File: src/rtl/turbo_bus_dispatch.sv
// Round-robin dispatcher: locks the upstream bus beat stream to one decoder
// channel for a full turbo packet, then searches onward for the next ready
// channel. Beats are forwarded with one cycle of latency on a shared data bus.
module turbo_bus_dispatch #(
    parameter int BUS           = 534,
    parameter int NUM_CH        = 2,
    parameter int BEATS_PER_PKT = 25,
    parameter int SEL_W         = 4
) (
    input  logic              clk_bus,
    input  logic              rst_n,
    input  logic [BUS-1:0]    bus_data,
    input  logic              bus_en,
    output logic              bus_ready,
    input  logic [NUM_CH-1:0] ch_ready,
    output logic [NUM_CH-1:0] ch_en,
    output logic [BUS-1:0]    ch_data,
    output logic [SEL_W-1:0]  cur_ch,
    output logic [NUM_CH-1:0] pkt_done,
    output logic              proto_err
);

    localparam int               CNT_W     = (BEATS_PER_PKT > 1) ? $clog2(BEATS_PER_PKT) : 1;
    localparam logic [SEL_W-1:0] LAST_CH   = SEL_W'(NUM_CH - 1);
    localparam logic [CNT_W-1:0] LAST_BEAT = CNT_W'(BEATS_PER_PKT - 1);

    typedef enum logic {SEARCH, XFER} state_t;

    state_t            r_state, w_state_nxt;
    logic [SEL_W-1:0]  r_ptr, w_ptr_nxt, w_ptr_inc, w_cur_inc;
    logic [SEL_W-1:0]  r_cur_ch;
    logic [CNT_W-1:0]  r_count;
    logic              r_bus_ready, r_proto_err;
    logic [NUM_CH-1:0] r_ch_en, r_pkt_done;
    logic [BUS-1:0]    r_ch_data;
    logic              w_ptr_rdy, w_cur_rdy, w_accept, w_last, w_grant;
    logic [NUM_CH-1:0] w_cur_oh;

    // Look up readiness of the search candidate and the locked channel without
    // indexing by a wider-than-needed select.
    always_comb begin
        w_ptr_rdy = 1'b0;
        w_cur_rdy = 1'b0;
        w_cur_oh  = '0;
        for (int i = 0; i < NUM_CH; i++) begin
            if (r_ptr == SEL_W'(i))
                w_ptr_rdy = ch_ready[i];
            if (r_cur_ch == SEL_W'(i)) begin
                w_cur_rdy   = ch_ready[i];
                w_cur_oh[i] = 1'b1;
            end
        end
    end

    assign w_ptr_inc = (r_ptr    == LAST_CH) ? '0 : r_ptr    + 1'b1;
    assign w_cur_inc = (r_cur_ch == LAST_CH) ? '0 : r_cur_ch + 1'b1;
    // Any beat in XFER is taken, even with bus_ready low, to absorb ready latency.
    assign w_accept  = (r_state == XFER) && bus_en;
    assign w_last    = w_accept && (r_count == LAST_BEAT);
    assign w_grant   = (r_state == SEARCH) && w_ptr_rdy;

    // State and search pointer registers.
    always_ff @(posedge clk_bus) begin
        if (!rst_n) begin
            r_state <= SEARCH;
            r_ptr   <= '0;
        end else begin
            r_state <= w_state_nxt;
            r_ptr   <= w_ptr_nxt;
        end
    end

    // Next state: one candidate per cycle in SEARCH, release after the last beat.
    always_comb begin
        w_state_nxt = r_state;
        w_ptr_nxt   = r_ptr;
        case (r_state)
            SEARCH: begin
                if (w_ptr_rdy) w_state_nxt = XFER;
                else           w_ptr_nxt   = w_ptr_inc;
            end
            XFER: begin
                if (w_last) begin
                    w_state_nxt = SEARCH;
                    w_ptr_nxt   = w_cur_inc;
                end
            end
            default: w_state_nxt = SEARCH;
        endcase
    end

    // Channel lock, beat count, forwarded beat, grant and error flag.
    always_ff @(posedge clk_bus) begin
        if (!rst_n) begin
            r_cur_ch    <= '0;
            r_count     <= '0;
            r_bus_ready <= 1'b0;
            r_ch_en     <= '0;
            r_ch_data   <= '0;
            r_pkt_done  <= '0;
            r_proto_err <= 1'b0;
        end else begin
            if (w_grant)
                r_cur_ch <= r_ptr;
            if (w_last)
                r_count <= '0;
            else if (w_accept)
                r_count <= r_count + 1'b1;
            r_bus_ready <= (r_state == XFER) && w_cur_rdy && !w_last;
            r_ch_en     <= w_accept ? w_cur_oh : '0;
            r_pkt_done  <= w_last   ? w_cur_oh : '0;
            if (w_accept)
                r_ch_data <= bus_data;
            if ((r_state == SEARCH) && bus_en)
                r_proto_err <= 1'b1;
        end
    end

    assign bus_ready = r_bus_ready;
    assign ch_en     = r_ch_en;
    assign ch_data   = r_ch_data;
    assign cur_ch    = r_cur_ch;
    assign pkt_done  = r_pkt_done;
    assign proto_err = r_proto_err;

endmodule
File: config.mk
export PLATFORM = asap7
export DESIGN_NAME = turbo_bus_dispatch
export DESIGN_NICKNAME = d
export VERILOG_FILES = /design/src/rtl/turbo_bus_dispatch.sv
export SDC_FILE = /design/constraint.sdc
export NUM_CORES = 1
export LEC_CHECK = 0
export BUFFER_PORTS_ARGS = -buffer_cell BUFx2_ASAP7_75t_R
export CAP_MARGIN = 20
export CORE_AREA = 1 1 35.9 36.1
export CORNER = BC
export CTS_CLUSTER_SIZE = 30
export DETAILED_ROUTE_END_ITERATION = 10
export DIE_AREA = 0 0 36.9 37.1
export PLACE_DENSITY_LB_ADDON = 0.3
export SKIP_LAST_GASP = 1
export SYNTH_ARGS = -nofsm -noshare
export SYNTH_HDL_FRONTEND = slang
export SYNTH_SLANG_ARGS = --single-unit
File: constraint.sdc
# times in ps, capacitances in fF
create_clock -name clk_bus -period 180 [get_ports clk_bus]
set_input_delay 0 -clock clk_bus [delete_from_list [all_inputs] [get_ports clk_bus]]
set_output_delay 0 -clock clk_bus [all_outputs]
set_load 1 [all_outputs]
==> tab_implementation.tex, run 1 <==
\begin{tabular}{lr}
\hline
Metric & Value \\
\hline
\multicolumn{2}{l}{\textbf{Route}} \\
\quad M4 wire length & 2042 microns \\
\quad DRC violation count after routing & 0 \\
\quad Sum of routed wire length over all layers & 12960 microns \\
\quad Drt initial violations & 822 \\
\quad Total number of vias & 36400 \\
\quad Routed WL per cell & 2.334 microns \\
\quad Total M3 wirelength after detailed routing & 5872 microns \\
\quad Post-route ant nets & 0 \\
\quad Post-DR vias/cell & 6.556 \\
\quad Number of optimization iterations in the first detailed-route pass & 6 \\
\quad Wire length on M2 & 4242 microns \\
\multicolumn{2}{l}{\textbf{Run}} \\
\quad Max Cap Violations & 0 \\
\multicolumn{2}{l}{\textbf{Power}} \\
\quad Leakage & 355.9 nW \\
\quad Combinational group share of total power & 38.4\% \\
\quad Switching Share & 29.74\% \\
\quad Fraction of power consumed by the clock network & 22.3\% \\
\quad Max IR drop VDD & 11.16 mV \\
\quad Net load switching power & 0.004983 W \\
\quad Internal power consumption & 0.01177 W \\
\quad Power Dens Cells & 30660 mW/mm\^{}2 \\
\quad Part of the power in registers & 39.3\% \\
\multicolumn{2}{l}{\textbf{Setup path}} \\
\quad Element type at the critical path end & flop \\
\quad Highest net fanout along the worst path & 49 \\
\quad Crit path arrival time & 261 ps \\
\quad Cell with the biggest individual delay on the critical path & DFFHQNx3\_ASAP7\_75t\_R \\
\quad CP Class & flop to flop \\
\quad Critical path cell sequence & INVx3 > AND2x6 > BUFx12f > OA211x2 \\
\quad Endpoint required time on the critical path & 251 ps \\
\quad Delay of the slowest critical-path stage & 55 ps \\
\quad CP startpoint kind & flop \\
\multicolumn{2}{l}{\textbf{Floorplanning}} \\
\quad Die H & 37.10 microns \\
\quad Die Width & 36.90 microns \\
\quad Core Footprint & 0.001213 sq mm \\
\quad Initial standard-cell utilization of the core & 26.30\% \\
\quad Ports & 1083 \\
\quad Rows & 129 \\
\quad Die Outline Area & 0.001369 sq mm \\
\multicolumn{2}{l}{\textbf{Yosys}} \\
\quad Post-Syn Instances & 2482 \\
\quad Syn Nets & 3021 \\
\quad Post-synth top area cell & DFFHQNx1\_ASAP7\_75t\_R \\
\quad Sequential area share after synthesis & 50.63\% \\
\quad Synth Cell Area & 319.1 sq um \\
\quad YS warnings & 1 \\
\quad Portion of synthesized cell area occupied by the leading cell type & 50.63\% \\
\quad Flip-flop and latch count after synthesis & 554 \\
\quad Ranking of synthesized cells by area & DFFHQNx1\_ASAP7\_75t\_R, OA211x2\_ASAP7\_75t\_R, OR3x1\_ASAP7\_75t\_R \\
\quad Number of distinct library cells after synthesis & 23 \\
\quad Mean instance size in the synthesized netlist & 0.1286 sq um \\
\multicolumn{2}{l}{\textbf{STA}} \\
\quad Fin Hold WS & -25.48 ps \\
\quad Final setup slack of the worst path & -10.30 ps \\
\quad Final Cycle Share & 105.7\% \\
\quad Minimum clock period & 190.3 ps \\
\quad Number of pins exceeding their max-slew limit in the final report & 0 \\
\quad Worst Skew & 6.669 ps \\
\quad Maximum frequency from static timing analysis & 5255 MHz \\
\quad Max-Slew Margin vs Limit & 61.90\% \\
\quad Setup TNS Final & -247.8 ps \\
\quad Endpoints failing hold & 340 \\
\quad Final setup vio count & 83 \\
\quad Worst Tran Pin Value & 121.9 ps \\
\quad Setup repair after global routing missed its margin & yes \\
\multicolumn{2}{l}{\textbf{Final layout}} \\
\quad Final instance area & 546.4 sq um \\
\quad Layout cell share with drive strength beyond 1 & 67.85\% \\
\quad Number of filler instances in the final layout & 5369 \\
\quad Antenna diode count & 0 \\
\quad Layout area overhead & 71.24\% \\
\quad FF/Latch Area & 161.6 sq um \\
\quad Final net count & 5746 \\
\quad Multi-input combinational cell area & 116.0 sq um \\
\multicolumn{2}{l}{\textbf{Clocking}} \\
\quad Clock tree from TritonCTS & built \\
\quad Clock sink count & 554 \\
\quad CTS buffer count & 30 \\
\quad Maximum clock path buffer count & 3 \\
\quad Clock tree root buffer cell & BUFx8\_ASAP7\_75t\_R \\
\quad H-tree level count & 1 \\
\quad Latest clock arrival within the worst-skew pair & 78 ps \\
\quad Reg clk slew, reported paths & 15 ps \\
\multicolumn{2}{l}{\textbf{Placed design}} \\
\quad Placement-stage cell area & 407.1 sq um \\
\quad Gpl congestion & 0.6022 \\
\quad Port Buffers & 1082 \\
\quad Placed wire-length estimate after detailed placement & 8586 microns \\
\multicolumn{2}{l}{\textbf{GRT}} \\
\quad Number of global-route vias before repair & 28590 \\
\quad Total routing usage reported by global routing & 9.549\% \\
\quad First-pass GRT wire length & 16600 microns \\
\quad Maximum number of pins on one net before global-route repair & 60 \\
\quad Total global routing overflow & 0 \\
\multicolumn{2}{l}{\textbf{Run status}} \\
\quad Violated checks & hold timing, setup timing \\
\quad Result of the run & finished, violations left \\
\multicolumn{2}{l}{\textbf{Min path}} \\
\quad Min-delay worst type & input pin to flop \\
\hline
\end{tabular}
==> final timing paths <==
| kind | cells past startpoint | startpoint | endpoint | slack, ps |
|---|---|---|---|---|
| max | 4 | r_state | ch_data[525] | -10 |
| min | 5 | bus_data[414] | ch_data[414] | -25 |
| max reg2reg | 4 | r_state | ch_data[525] | -10 |
| min reg2reg | 2 | r_count[3] | r_count[3] | 50 |
==> critical path, delay by kind of cell (launching register included) <==
kind	cells	cell delay, ps
flip-flops	1	55
AO/OA/AOI/OAI	1	35
buffers and inverters	2	30
AND/OR/NAND/NOR	1	25
==> layout by cell type (no fill, tap or decap), types with 2 or more instances in the layout <==
cell type,instances
BUFx3_ASAP7_75t_R,72
AOI21x1_ASAP7_75t_R,2
OAI21x1_ASAP7_75t_R,3
OA211x2_ASAP7_75t_R,539
AND3x1_ASAP7_75t_R,9
BUFx12_ASAP7_75t_R,8
OR3x1_ASAP7_75t_R,541
AND4x1_ASAP7_75t_R,5
AND2x2_ASAP7_75t_R,11
INVx1_ASAP7_75t_R,549
INVx3_ASAP7_75t_R,5
OA21x2_ASAP7_75t_R,4
AO21x1_ASAP7_75t_R,5
BUFx6f_ASAP7_75t_R,69
OR4x1_ASAP7_75t_R,4
BUFx2_ASAP7_75t_R,2781
BUFx16f_ASAP7_75t_R,28
NAND2x1_ASAP7_75t_R,4
NOR2x1_ASAP7_75t_R,2
BUFx12f_ASAP7_75t_R,8
BUFx8_ASAP7_75t_R,3
BUFx4f_ASAP7_75t_R,9
DFFHQNx1_ASAP7_75t_R,553
==> sequential cells by signal, indices dropped and copies added, names as in the netlist <==
signal and cells:
bus_ready 1, pkt_done 2, proto_err 1, r_ptr 4
r_count 5, ch_data 534, r_state 1, cur_ch 4
ch_en 2
==> cells by family (layout without fill, tap and decap cells) <==
logic type / Yosys count / in the layout / share of synthesized area [%]
AND/OR/NAND/NOR: 578 / 579 / 15.90
XOR/XNOR: 3 / 3 / 0.1554
buffers and inverters: 792 / 3538 / 13.08
AO/OA/AOI/OAI: 555 / 555 / 20.24
flip-flops: 554 / 554 / 50.63
==> layout make-up <==
cell class / count / share of cell area [%]
inverter: 552 / 4.440
timing repair buffer: 2932 / 40.55
sequential: 554 / 29.57
tap: 323 / 1.724
multi-input combinational: 1137 / 21.24
clock inverter: 7 / 0.1948
clock buffer: 47 / 2.287
==> synth_stat cells (all sizes together) <==
| cell | number |
|---|---|
| NOR2 | 2 |
| XOR2 | 1 |
| INV | 552 |
| AND3 | 9 |
| AOI211 | 1 |
| OA21 | 4 |
| AOI21 | 2 |
| AO32 | 1 |
| OA211 | 539 |
| OAI21 | 3 |
| XNOR2 | 2 |
| DFFHQN | 554 |
| AND4 | 5 |
| OR3 | 541 |
| OR4 | 4 |
| BUF | 240 |
| NAND2 | 4 |
| OR5 | 1 |
| AO21 | 5 |
| AND2 | 12 |
==> through the flow <==
stage                     setup slack, ps  utilization (%)  instances  hold WS (ps)  total power [W]
after global placement             -2.389            33.56       3795         30.84          0.01217
after detailed placement           -2.926            33.56       3795         30.99          0.01216
final                              -10.30            45.04       5552        -25.48          0.01675
after CTS                           1.847            39.31       4620        -52.81          0.01619
after floorplan                     12.31                -       2482         14.41          0.01006
after global routing               -14.83            45.04       5552        -29.71          0.01718
==> metal layers <==
layer  GRT usage, %  vias up  share of wire, %
M1                -    13790                 -
M2            21.01    18790                33
M3            17.37     3069                45
M4            5.506      733                16
M5            3.351        8               6.1
M6                0        4                 0
M7                0        -             0.023
==> power groups by stage <==
stage               clock network, W  logic, W  registers [W]
floorplan                          0   0.00333        0.00672
CTS                          0.00379   0.00582        0.00658
global placement                   0   0.00542        0.00675
global route                 0.00389   0.00667        0.00661
finish                       0.00374   0.00643        0.00658
detailed placement                 0   0.00541        0.00675
==> timing repair <==
action / 4_1_cts / 5_1_grt
hold buffers: 771 / 926
gates resized for setup: 0 / 28
setup buffers: 0 / 3
endpoints found under the hold margin: 554 / 552
setup endpoints to repair: 0 / 212
Note: power is estimated with default switching activity, not from simulation.
==> run 2: changes to the inputs <==
--- a/config.mk
+++ b/config.mk
@@ -5,13 +5,14 @@
 export SDC_FILE = /design/constraint.sdc
 export NUM_CORES = 1
 export LEC_CHECK = 0
+export ABC_AREA = 1
 export BUFFER_PORTS_ARGS = -buffer_cell BUFx2_ASAP7_75t_R
 export CAP_MARGIN = 20
-export CORE_AREA = 1 1 35.9 36.1
+export CORE_AREA = 1 1 35.8 36
 export CORNER = BC
 export CTS_CLUSTER_SIZE = 30
 export DETAILED_ROUTE_END_ITERATION = 10
-export DIE_AREA = 0 0 36.9 37.1
+export DIE_AREA = 0 0 36.8 37
 export PLACE_DENSITY_LB_ADDON = 0.3
 export SKIP_LAST_GASP = 1
 export SYNTH_ARGS = -nofsm -noshare
==> run 2 against run 1 <==
- the flow still finishes with violations (hold timing, setup timing)
- first-iteration DRC count decreased by 48%
- synthesized area down 0.27%
- power decreased by 1.8%
- clock power fell by 3%
==> tab_implementation.tex, run 2 <==
\begin{tabular}{lr}
\hline
Metric & Value \\
\hline
\multicolumn{2}{l}{\textbf{Yosys}} \\
\quad Most numerous cell in the Yosys netlist & OA21x2\_ASAP7\_75t\_R \\
\quad Synth cell count leaders & OA21x2\_ASAP7\_75t\_R, INVx1\_ASAP7\_75t\_R, DFFHQNx1\_ASAP7\_75t\_R, BUFx2\_ASAP7\_75t\_R, NOR2x1\_ASAP7\_75t\_R \\
\quad Post-Syn Instances & 2452 \\
\quad Flip-flop and latch count after synthesis & 554 \\
\quad Synth Cell Area & 318.2 sq um \\
\quad Number of distinct library cells after synthesis & 23 \\
\quad Prevailing post-synth register cell & DFFHQNx1\_ASAP7\_75t\_R \\
\quad Post-synth top area cell & DFFHQNx1\_ASAP7\_75t\_R \\
\quad YS warnings & 1 \\
\quad Sequential area share after synthesis & 50.77\% \\
\quad Mean instance size in the synthesized netlist & 0.1298 sq um \\
\quad Syn Nets & 2991 \\
\quad Ranking of synthesized cells by area & DFFHQNx1\_ASAP7\_75t\_R, OA21x2\_ASAP7\_75t\_R, INVx1\_ASAP7\_75t\_R \\
\quad Portion of synthesized cell area occupied by the leading cell type & 50.77\% \\
\quad Async S/R FF share, synth & 0\% \\
\multicolumn{2}{l}{\textbf{Min path}} \\
\quad Number of cells on the worst hold path & 5 \\
\quad Min-delay worst type & input pin to flop \\
\quad End point of the most critical hold path & ch\_data[240] \\
\quad Beginning of the worst hold path & bus\_data[240] \\
\multicolumn{2}{l}{\textbf{STA}} \\
\quad Number of pins exceeding their max-slew limit in the final report & 0 \\
\quad Minimum clock period & 181.0 ps \\
\quad Worst Tran Pin Value & 84.51 ps \\
\quad Final setup slack of the worst path & -0.9651 ps \\
\quad Final setup vio count & 4 \\
\quad Final Cycle Share & 100.5\% \\
\quad Setup TNS Final & -2.826 ps \\
\quad Maximum frequency from static timing analysis & 5526 MHz \\
\quad Fin Hold WS & -39.94 ps \\
\quad Setup repair after global routing missed its margin & yes \\
\quad Endpoints failing hold & 482 \\
\quad Max-Slew Margin vs Limit & 73.59\% \\
\quad Worst Skew & 7.490 ps \\
\multicolumn{2}{l}{\textbf{Setup path}} \\
\quad Highest net fanout along the worst path & 23 \\
\quad Buffer and inverter count on the worst path & 4 \\
\quad Worst reg2reg setup slack & -1 ps \\
\quad Element type at the critical path end & flop \\
\quad Startpoint of the lowest-slack register-to-register path & r\_state \\
\quad Critical path cell sequence & INVx5 > NAND2x2 > BUFx6f > BUFx4f > BUFx6f > OA21x2 > OA21x2 \\
\quad Logic depth of the worst register-to-register path & 7 \\
\quad Delay of the slowest critical-path stage & 49 ps \\
\quad CP startpoint kind & flop \\
\quad Endpoint of the lowest-slack register-to-register path & ch\_data[394] \\
\quad Cell with the biggest individual delay on the critical path & DFFHQNx1\_ASAP7\_75t\_R \\
\quad Kind of cell adding the most delay to the critical path & buffers and inverters \\
\quad Crit path arrival time & 253 ps \\
\quad Endpoint required time on the critical path & 252 ps \\
\quad CP Class & flop to flop \\
\multicolumn{2}{l}{\textbf{Final layout}} \\
\quad Layout cell share with drive strength beyond 1 & 77.45\% \\
\quad FF/Latch Area & 161.6 sq um \\
\quad Layout area overhead & 72.90\% \\
\quad Antenna diode count & 0 \\
\quad Max reg flops & 534 \\
\quad Final instance area & 550.2 sq um \\
\quad Number of filler instances in the final layout & 5340 \\
\quad Final net count & 5760 \\
\quad Most common cell after layout, fill and taps aside & BUFx2\_ASAP7\_75t\_R \\
\quad Most used cells in the layout excluding fill and tap cells & BUFx2\_ASAP7\_75t\_R, OA21x2\_ASAP7\_75t\_R, INVx1\_ASAP7\_75t\_R, DFFHQNx1\_ASAP7\_75t\_R \\
\quad Multi-input combinational cell area & 118.1 sq um \\
\multicolumn{2}{l}{\textbf{Floorplanning}} \\
\quad Rows & 129 \\
\quad Core Footprint & 0.001209 sq mm \\
\quad Die Width & 36.80 microns \\
\quad Ports & 1083 \\
\quad Initial standard-cell utilization of the core & 26.31\% \\
\quad Die Outline Area & 0.001362 sq mm \\
\quad Die H & 37 microns \\
\multicolumn{2}{l}{\textbf{Run status}} \\
\quad Result of the run & finished, violations left \\
\quad Violated checks & hold timing, setup timing \\
\multicolumn{2}{l}{\textbf{Route}} \\
\quad Sum of routed wire length over all layers & 12570 microns \\
\quad Number of optimization iterations in the first detailed-route pass & 4 \\
\quad Post-DR vias/cell & 6.159 \\
\quad Drt initial violations & 427 \\
\quad Post-route ant nets & 0 \\
\quad Routed WL per cell & 2.257 microns \\
\quad Total number of vias & 34290 \\
\quad DRC violation count after routing & 0 \\
\multicolumn{2}{l}{\textbf{Clocking}} \\
\quad Clock tree from TritonCTS & built \\
\quad Maximum clock path buffer count & 3 \\
\quad Clock sink count & 554 \\
\quad Reg clk slew, reported paths & 18 ps \\
\quad Latest clock arrival within the worst-skew pair & 81 ps \\
\quad CTS buffer count & 30 \\
\quad H-tree level count & 1 \\
\quad Clock tree root buffer cell & BUFx8\_ASAP7\_75t\_R \\
\multicolumn{2}{l}{\textbf{Power}} \\
\quad Leakage & 359.1 nW \\
\quad Max IR drop VDD & 11.30 mV \\
\quad Power Dens Cells & 29890 mW/mm\^{}2 \\
\multicolumn{2}{l}{\textbf{GRT}} \\
\quad First-pass GRT wire length & 15630 microns \\
\quad Number of global-route vias before repair & 26930 \\
\quad Total routing usage reported by global routing & 9.163\% \\
\quad Total global routing overflow & 0 \\
\quad Maximum number of pins on one net before global-route repair & 60 \\
\multicolumn{2}{l}{\textbf{Placed design}} \\
\quad Gpl congestion & 0.6001 \\
\quad Port Buffers & 1082 \\
\quad Placed wire-length estimate after detailed placement & 8405 microns \\
\quad Placement-stage cell area & 406.5 sq um \\
\quad Worst setup slack before clock tree synthesis & -1.172 ps \\
\multicolumn{2}{l}{\textbf{Run}} \\
\quad Max Cap Violations & 0 \\
\hline
\end{tabular}
==> run 2: cell types whose count changed after synthesis, moves of 6 or more <==
cell and change:
AND2x2_ASAP7_75t_R -8, AND3x1_ASAP7_75t_R -6, AOI21x1_ASAP7_75t_R +7, BUFx2_ASAP7_75t_R -72, BUFx3_ASAP7_75t_R +9, BUFx6f_ASAP7_75t_R +8
INVx1_ASAP7_75t_R +7, NAND2x1_ASAP7_75t_R +16, NOR2x1_ASAP7_75t_R +19, OA211x2_ASAP7_75t_R -539, OA21x2_ASAP7_75t_R +1066, OR3x1_ASAP7_75t_R -541
==> run 2: worst max path at each step <==
stage | from | end | slack, ps | depth (start not counted)
2_1_floorplan | r_state | ch_data[455] | 8 | 8
3_3_place_gp | r_state | ch_data[51] | -3 | 6
6_report | r_state | ch_data[394] | -1 | 7
4_1_cts | cur_ch[2] | cur_ch[2] | 2 | 2
5_1_grt | r_state | ch_en[1] | -11 | 6
3_5_place_dp | r_state | ch_data[450] | -1 | 7
==> run 2: kinds of logic after synthesis <==
family	share of synthesized area, %
AOI/OAI and AO/OA	35.20
buffers and inverters	12.17
DFF	50.77
and+or+nand+nor	1.714
xor gates and xnor gates	0.1512
==> run 2: worst register-to-register path: cells and delay by family (launching register included) <==
family,cells,stage delay [ps]
compound gates,2,48
buf+inv,4,68
flops,1,49
simple gates,1,10
==> run 2: power by group <==
| group | internal [W] | switching [W] | leakage (nW) |
|---|---|---|---|
| Sequential | 0.00630 | 0.000276 | 90.7 |
| Clock | 0.00186 | 0.00177 | 12.2 |
| Combinational | 0.00350 | 0.00274 | 256 |
==> run 2: timing repair <==
action	CTS	global route
endpoints found under the setup margin	2	308
hold buffers	769	931
hold endpoints to repair	554	554
gates cloned	0	15
pin swaps	0	31
gates resized for setup	2	64
setup buffers	1	12
==> run 2: cell type report <==
type | instances | share of cell area, %
timing repair buffer | 2922 | 40.63
sequential | 554 | 29.37
multi-input combinational | 1155 | 21.47
inverter | 558 | 4.447
clock buffer | 45 | 2.099
tap | 323 | 1.712
clock inverter | 11 | 0.2782
==> run 2: routing by layer <==
metal,wire length [microns],track usage (%)
M7,0,0
M6,0,0
M5,818,3.631
M4,1614,4.842
M3,5929,17.49
M2,4205,19.18
==> run 2: stage by stage <==
step	instances	power (W)	hold slack, ps	utilization (%)
floorplan	2452	0.009946	2.182	-
global placement	3785	0.01184	20.89	33.62
detailed placement	3785	0.01183	21.10	33.62
CTS	4611	0.01575	-64.83	39.34
global route	5568	0.01687	-43.33	45.50
finish	5568	0.01645	-39.94	45.50
==> run 3: changes to the inputs <==
--- a/config.mk
+++ b/config.mk
@@ -10,11 +10,11 @@
 export CAP_MARGIN = 20
 export CORE_AREA = 1 1 35.8 36
 export CORNER = BC
+export CTS_BUF_LIST = BUFx16f_ASAP7_75t_R
 export CTS_CLUSTER_SIZE = 30
 export DETAILED_ROUTE_END_ITERATION = 10
 export DIE_AREA = 0 0 36.8 37
 export PLACE_DENSITY_LB_ADDON = 0.3
-export SKIP_LAST_GASP = 1
 export SYNTH_ARGS = -nofsm -noshare
 export SYNTH_HDL_FRONTEND = slang
 export SYNTH_SLANG_ARGS = --single-unit
==> run 3 against run 2 <==
- the flow still finishes with violations (hold timing, setup timing)
- maximum frequency shrank 6.8%
- global-route usage is essentially flat
- register-to-register slack got worse by 13 ps
- via count is 0.31% lower
- non-clock buffer count fell by 11
- critical endpoint is now ch_data[10]
- sequential share of layout area grew 0.092 points
- flip-flop and latch count stayed put
==> tab_implementation.tex, run 3 (synthesis gave the netlist of run 2 again) <==
\begin{tabular}{lr}
\hline
Metric & Value \\
\hline
\multicolumn{2}{l}{\textbf{Setup path}} \\
\quad Endpoint required time on the critical path & 237 ps \\
\quad Kind of cell adding the most delay to the critical path & buffers and inverters \\
\quad CP startpoint kind & flop \\
\quad Crit path arrival time & 251 ps \\
\quad Critical path cell sequence & BUFx3 > NOR2x2 > BUFx6f > BUFx12f > OA21x2 \\
\quad Worst setup path startpoint & r\_state \\
\quad Element type at the critical path end & flop \\
\quad Buffer and inverter count on the worst path & 3 \\
\quad Cell with the biggest individual delay on the critical path & DFFHQNx1\_ASAP7\_75t\_R \\
\quad Delay of the slowest critical-path stage & 48 ps \\
\quad CP Class & flop to flop \\
\quad Highest net fanout along the worst path & 54 \\
\quad Startpoint of the lowest-slack register-to-register path & r\_state \\
\multicolumn{2}{l}{\textbf{Placed design}} \\
\quad Port Buffers & 1082 \\
\quad Placement-stage cell area & 406.5 sq um \\
\quad Placed insts & 3785 \\
\quad Gpl congestion & 0.6001 \\
\quad Placed wire-length estimate after detailed placement & 8405 microns \\
\multicolumn{2}{l}{\textbf{GRT}} \\
\quad Total routing usage reported by global routing & 9.158\% \\
\quad Maximum number of pins on one net before global-route repair & 60 \\
\quad First-pass GRT wire length & 15620 microns \\
\quad Number of global-route vias before repair & 26920 \\
\quad Total global routing overflow & 0 \\
\multicolumn{2}{l}{\textbf{Clocking}} \\
\quad Reg clk slew, reported paths & 15 ps \\
\quad Latest clock arrival within the worst-skew pair & 68 ps \\
\quad Maximum clock path buffer count & 3 \\
\quad Clock sink count & 554 \\
\quad Clock tree from TritonCTS & built \\
\quad CTS buffer count & 30 \\
\quad Clock tree root buffer cell & BUFx16f\_ASAP7\_75t\_R \\
\quad H-tree level count & 1 \\
\multicolumn{2}{l}{\textbf{STA}} \\
\quad Minimum clock period & 194.2 ps \\
\quad Worst Tran Pin Value & 92.39 ps \\
\quad Number of pins exceeding their max-slew limit in the final report & 0 \\
\quad Final setup vio count & 59 \\
\quad Worst Skew & 6.836 ps \\
\quad Final setup slack of the worst path & -14.23 ps \\
\quad Fin Hold WS & -25.34 ps \\
\quad Maximum frequency from static timing analysis & 5148 MHz \\
\quad Setup repair after global routing missed its margin & yes \\
\quad Endpoints failing hold & 343 \\
\quad Max-Slew Margin vs Limit & 71.13\% \\
\quad Final Cycle Share & 107.9\% \\
\quad Setup TNS Final & -455.7 ps \\
\multicolumn{2}{l}{\textbf{Floorplanning}} \\
\quad Ports & 1083 \\
\quad Die Outline Area & 0.001362 sq mm \\
\quad Rows & 129 \\
\quad Die H & 37 microns \\
\quad Core Footprint & 0.001209 sq mm \\
\quad Die Width & 36.80 microns \\
\quad Initial standard-cell utilization of the core & 26.31\% \\
\multicolumn{2}{l}{\textbf{Route}} \\
\quad Number of optimization iterations in the first detailed-route pass & 4 \\
\quad Total number of vias & 34190 \\
\quad Drt initial violations & 422 \\
\quad Post-route ant nets & 0 \\
\quad Sum of routed wire length over all layers & 12560 microns \\
\quad M4 wire length & 1571 microns \\
\quad Total M3 wirelength after detailed routing & 5945 microns \\
\quad Post-DR vias/cell & 6.152 \\
\quad Routed WL per cell & 2.260 microns \\
\quad Wire length on M2 & 4231 microns \\
\quad DRC violation count after routing & 0 \\
\multicolumn{2}{l}{\textbf{Final layout}} \\
\quad Final instance area & 548.4 sq um \\
\quad Max reg flops & 534 \\
\quad Final standard cell count with taps included and fillers excluded & 5557 \\
\quad Layout area overhead & 72.34\% \\
\quad Antenna diode count & 0 \\
\quad Most common cell after layout, fill and taps aside & BUFx2\_ASAP7\_75t\_R \\
\quad Most used cells in the layout excluding fill and tap cells & BUFx2\_ASAP7\_75t\_R, OA21x2\_ASAP7\_75t\_R, INVx1\_ASAP7\_75t\_R, DFFHQNx1\_ASAP7\_75t\_R, BUFx3\_ASAP7\_75t\_R \\
\quad Final net count & 5749 \\
\quad Layout cell share with drive strength beyond 1 & 77.26\% \\
\multicolumn{2}{l}{\textbf{Power}} \\
\quad Leakage & 357.3 nW \\
\quad Power Dens Cells & 29730 mW/mm\^{}2 \\
\quad Total power consumption of the routed design & 0.01630 W \\
\quad Max IR drop VDD & 12.25 mV \\
\multicolumn{2}{l}{\textbf{Run status}} \\
\quad Result of the run & finished, violations left \\
\quad Violated checks & hold timing, setup timing \\
\multicolumn{2}{l}{\textbf{Run}} \\
\quad Max Cap Violations & 0 \\
\multicolumn{2}{l}{\textbf{Min path}} \\
\quad Min-delay worst type & input pin to flop \\
\quad Beginning of the worst hold path & rst\_n \\
\hline
\end{tabular}
[run 3: cell count changes in the layout (fill, tap and decap cells not counted), moves of 3 or more]
cell and change:
BUFx4f_ASAP7_75t_R -9, INVx2_ASAP7_75t_R +7, INVx1_ASAP7_75t_R +6, BUFx4_ASAP7_75t_R +3
BUFx12_ASAP7_75t_R -3, BUFx8_ASAP7_75t_R -4, BUFx12f_ASAP7_75t_R +3, BUFx2_ASAP7_75t_R -14
[run 3: path summary, 6_finish.rpt]
check	endpoint	slack (ps)	cells after the start
worst max register to register	ch_data[10]	-14	5
worst max-delay path	ch_data[10]	-14	5
worst min register to register	ch_data[217]	46	2
worst min-delay path	r_ptr[2]	-25	3
[run 3: power breakdown]
group / internal [W] / switching (W)
combinational: 0.00349 / 0.00274
sequential: 0.00630 / 0.000277
clock: 0.00170 / 0.00179
[run 3: timing repair]
action | 4_1_cts | 5_1_grt
setup endpoints to repair | 0 | 251
setup buffers | 0 | 5
resized for setup | 0 | 69
hold buffers | 771 | 928
hold endpoints to repair | 553 | 547
[run 3: per-layer routing]
metal,vias up,track usage [%]
M7,-,0
M6,0,0
M5,2,3.693
M4,729,4.783
M3,2566,17.45
M2,17630,19.21
M1,13260,-
[run 3: metrics by stage]
stage	hold slack, ps	utilization, %	worst slack, ps
final	-25.34	45.35	-14.23
after global routing	-28.92	45.35	-11.76
after CTS	-54.72	39.30	2.503
after detailed placement	21.10	33.62	-1.172
after global placement	20.89	33.62	-3.177
after floorplan	2.182	-	7.501
[run 3: final cells by class]
type	count	area [sq um]
fillers	5345	660.9
repair buffers	2911	222.4
flip-flops and latches	554	161.6
multi-input cells	1155	118.1
inverters	558	24.47
clock buffers	32	10.26
well taps	323	9.419
clock inverters	24	2.202
[run 3: worst reg2reg max path, delay by kind of cell, from the launching register on]
family | cells | stage delay (ps)
compound gates | 1 | 58
simple gates | 1 | 17
buf+inv | 3 | 64
flops | 1 | 48
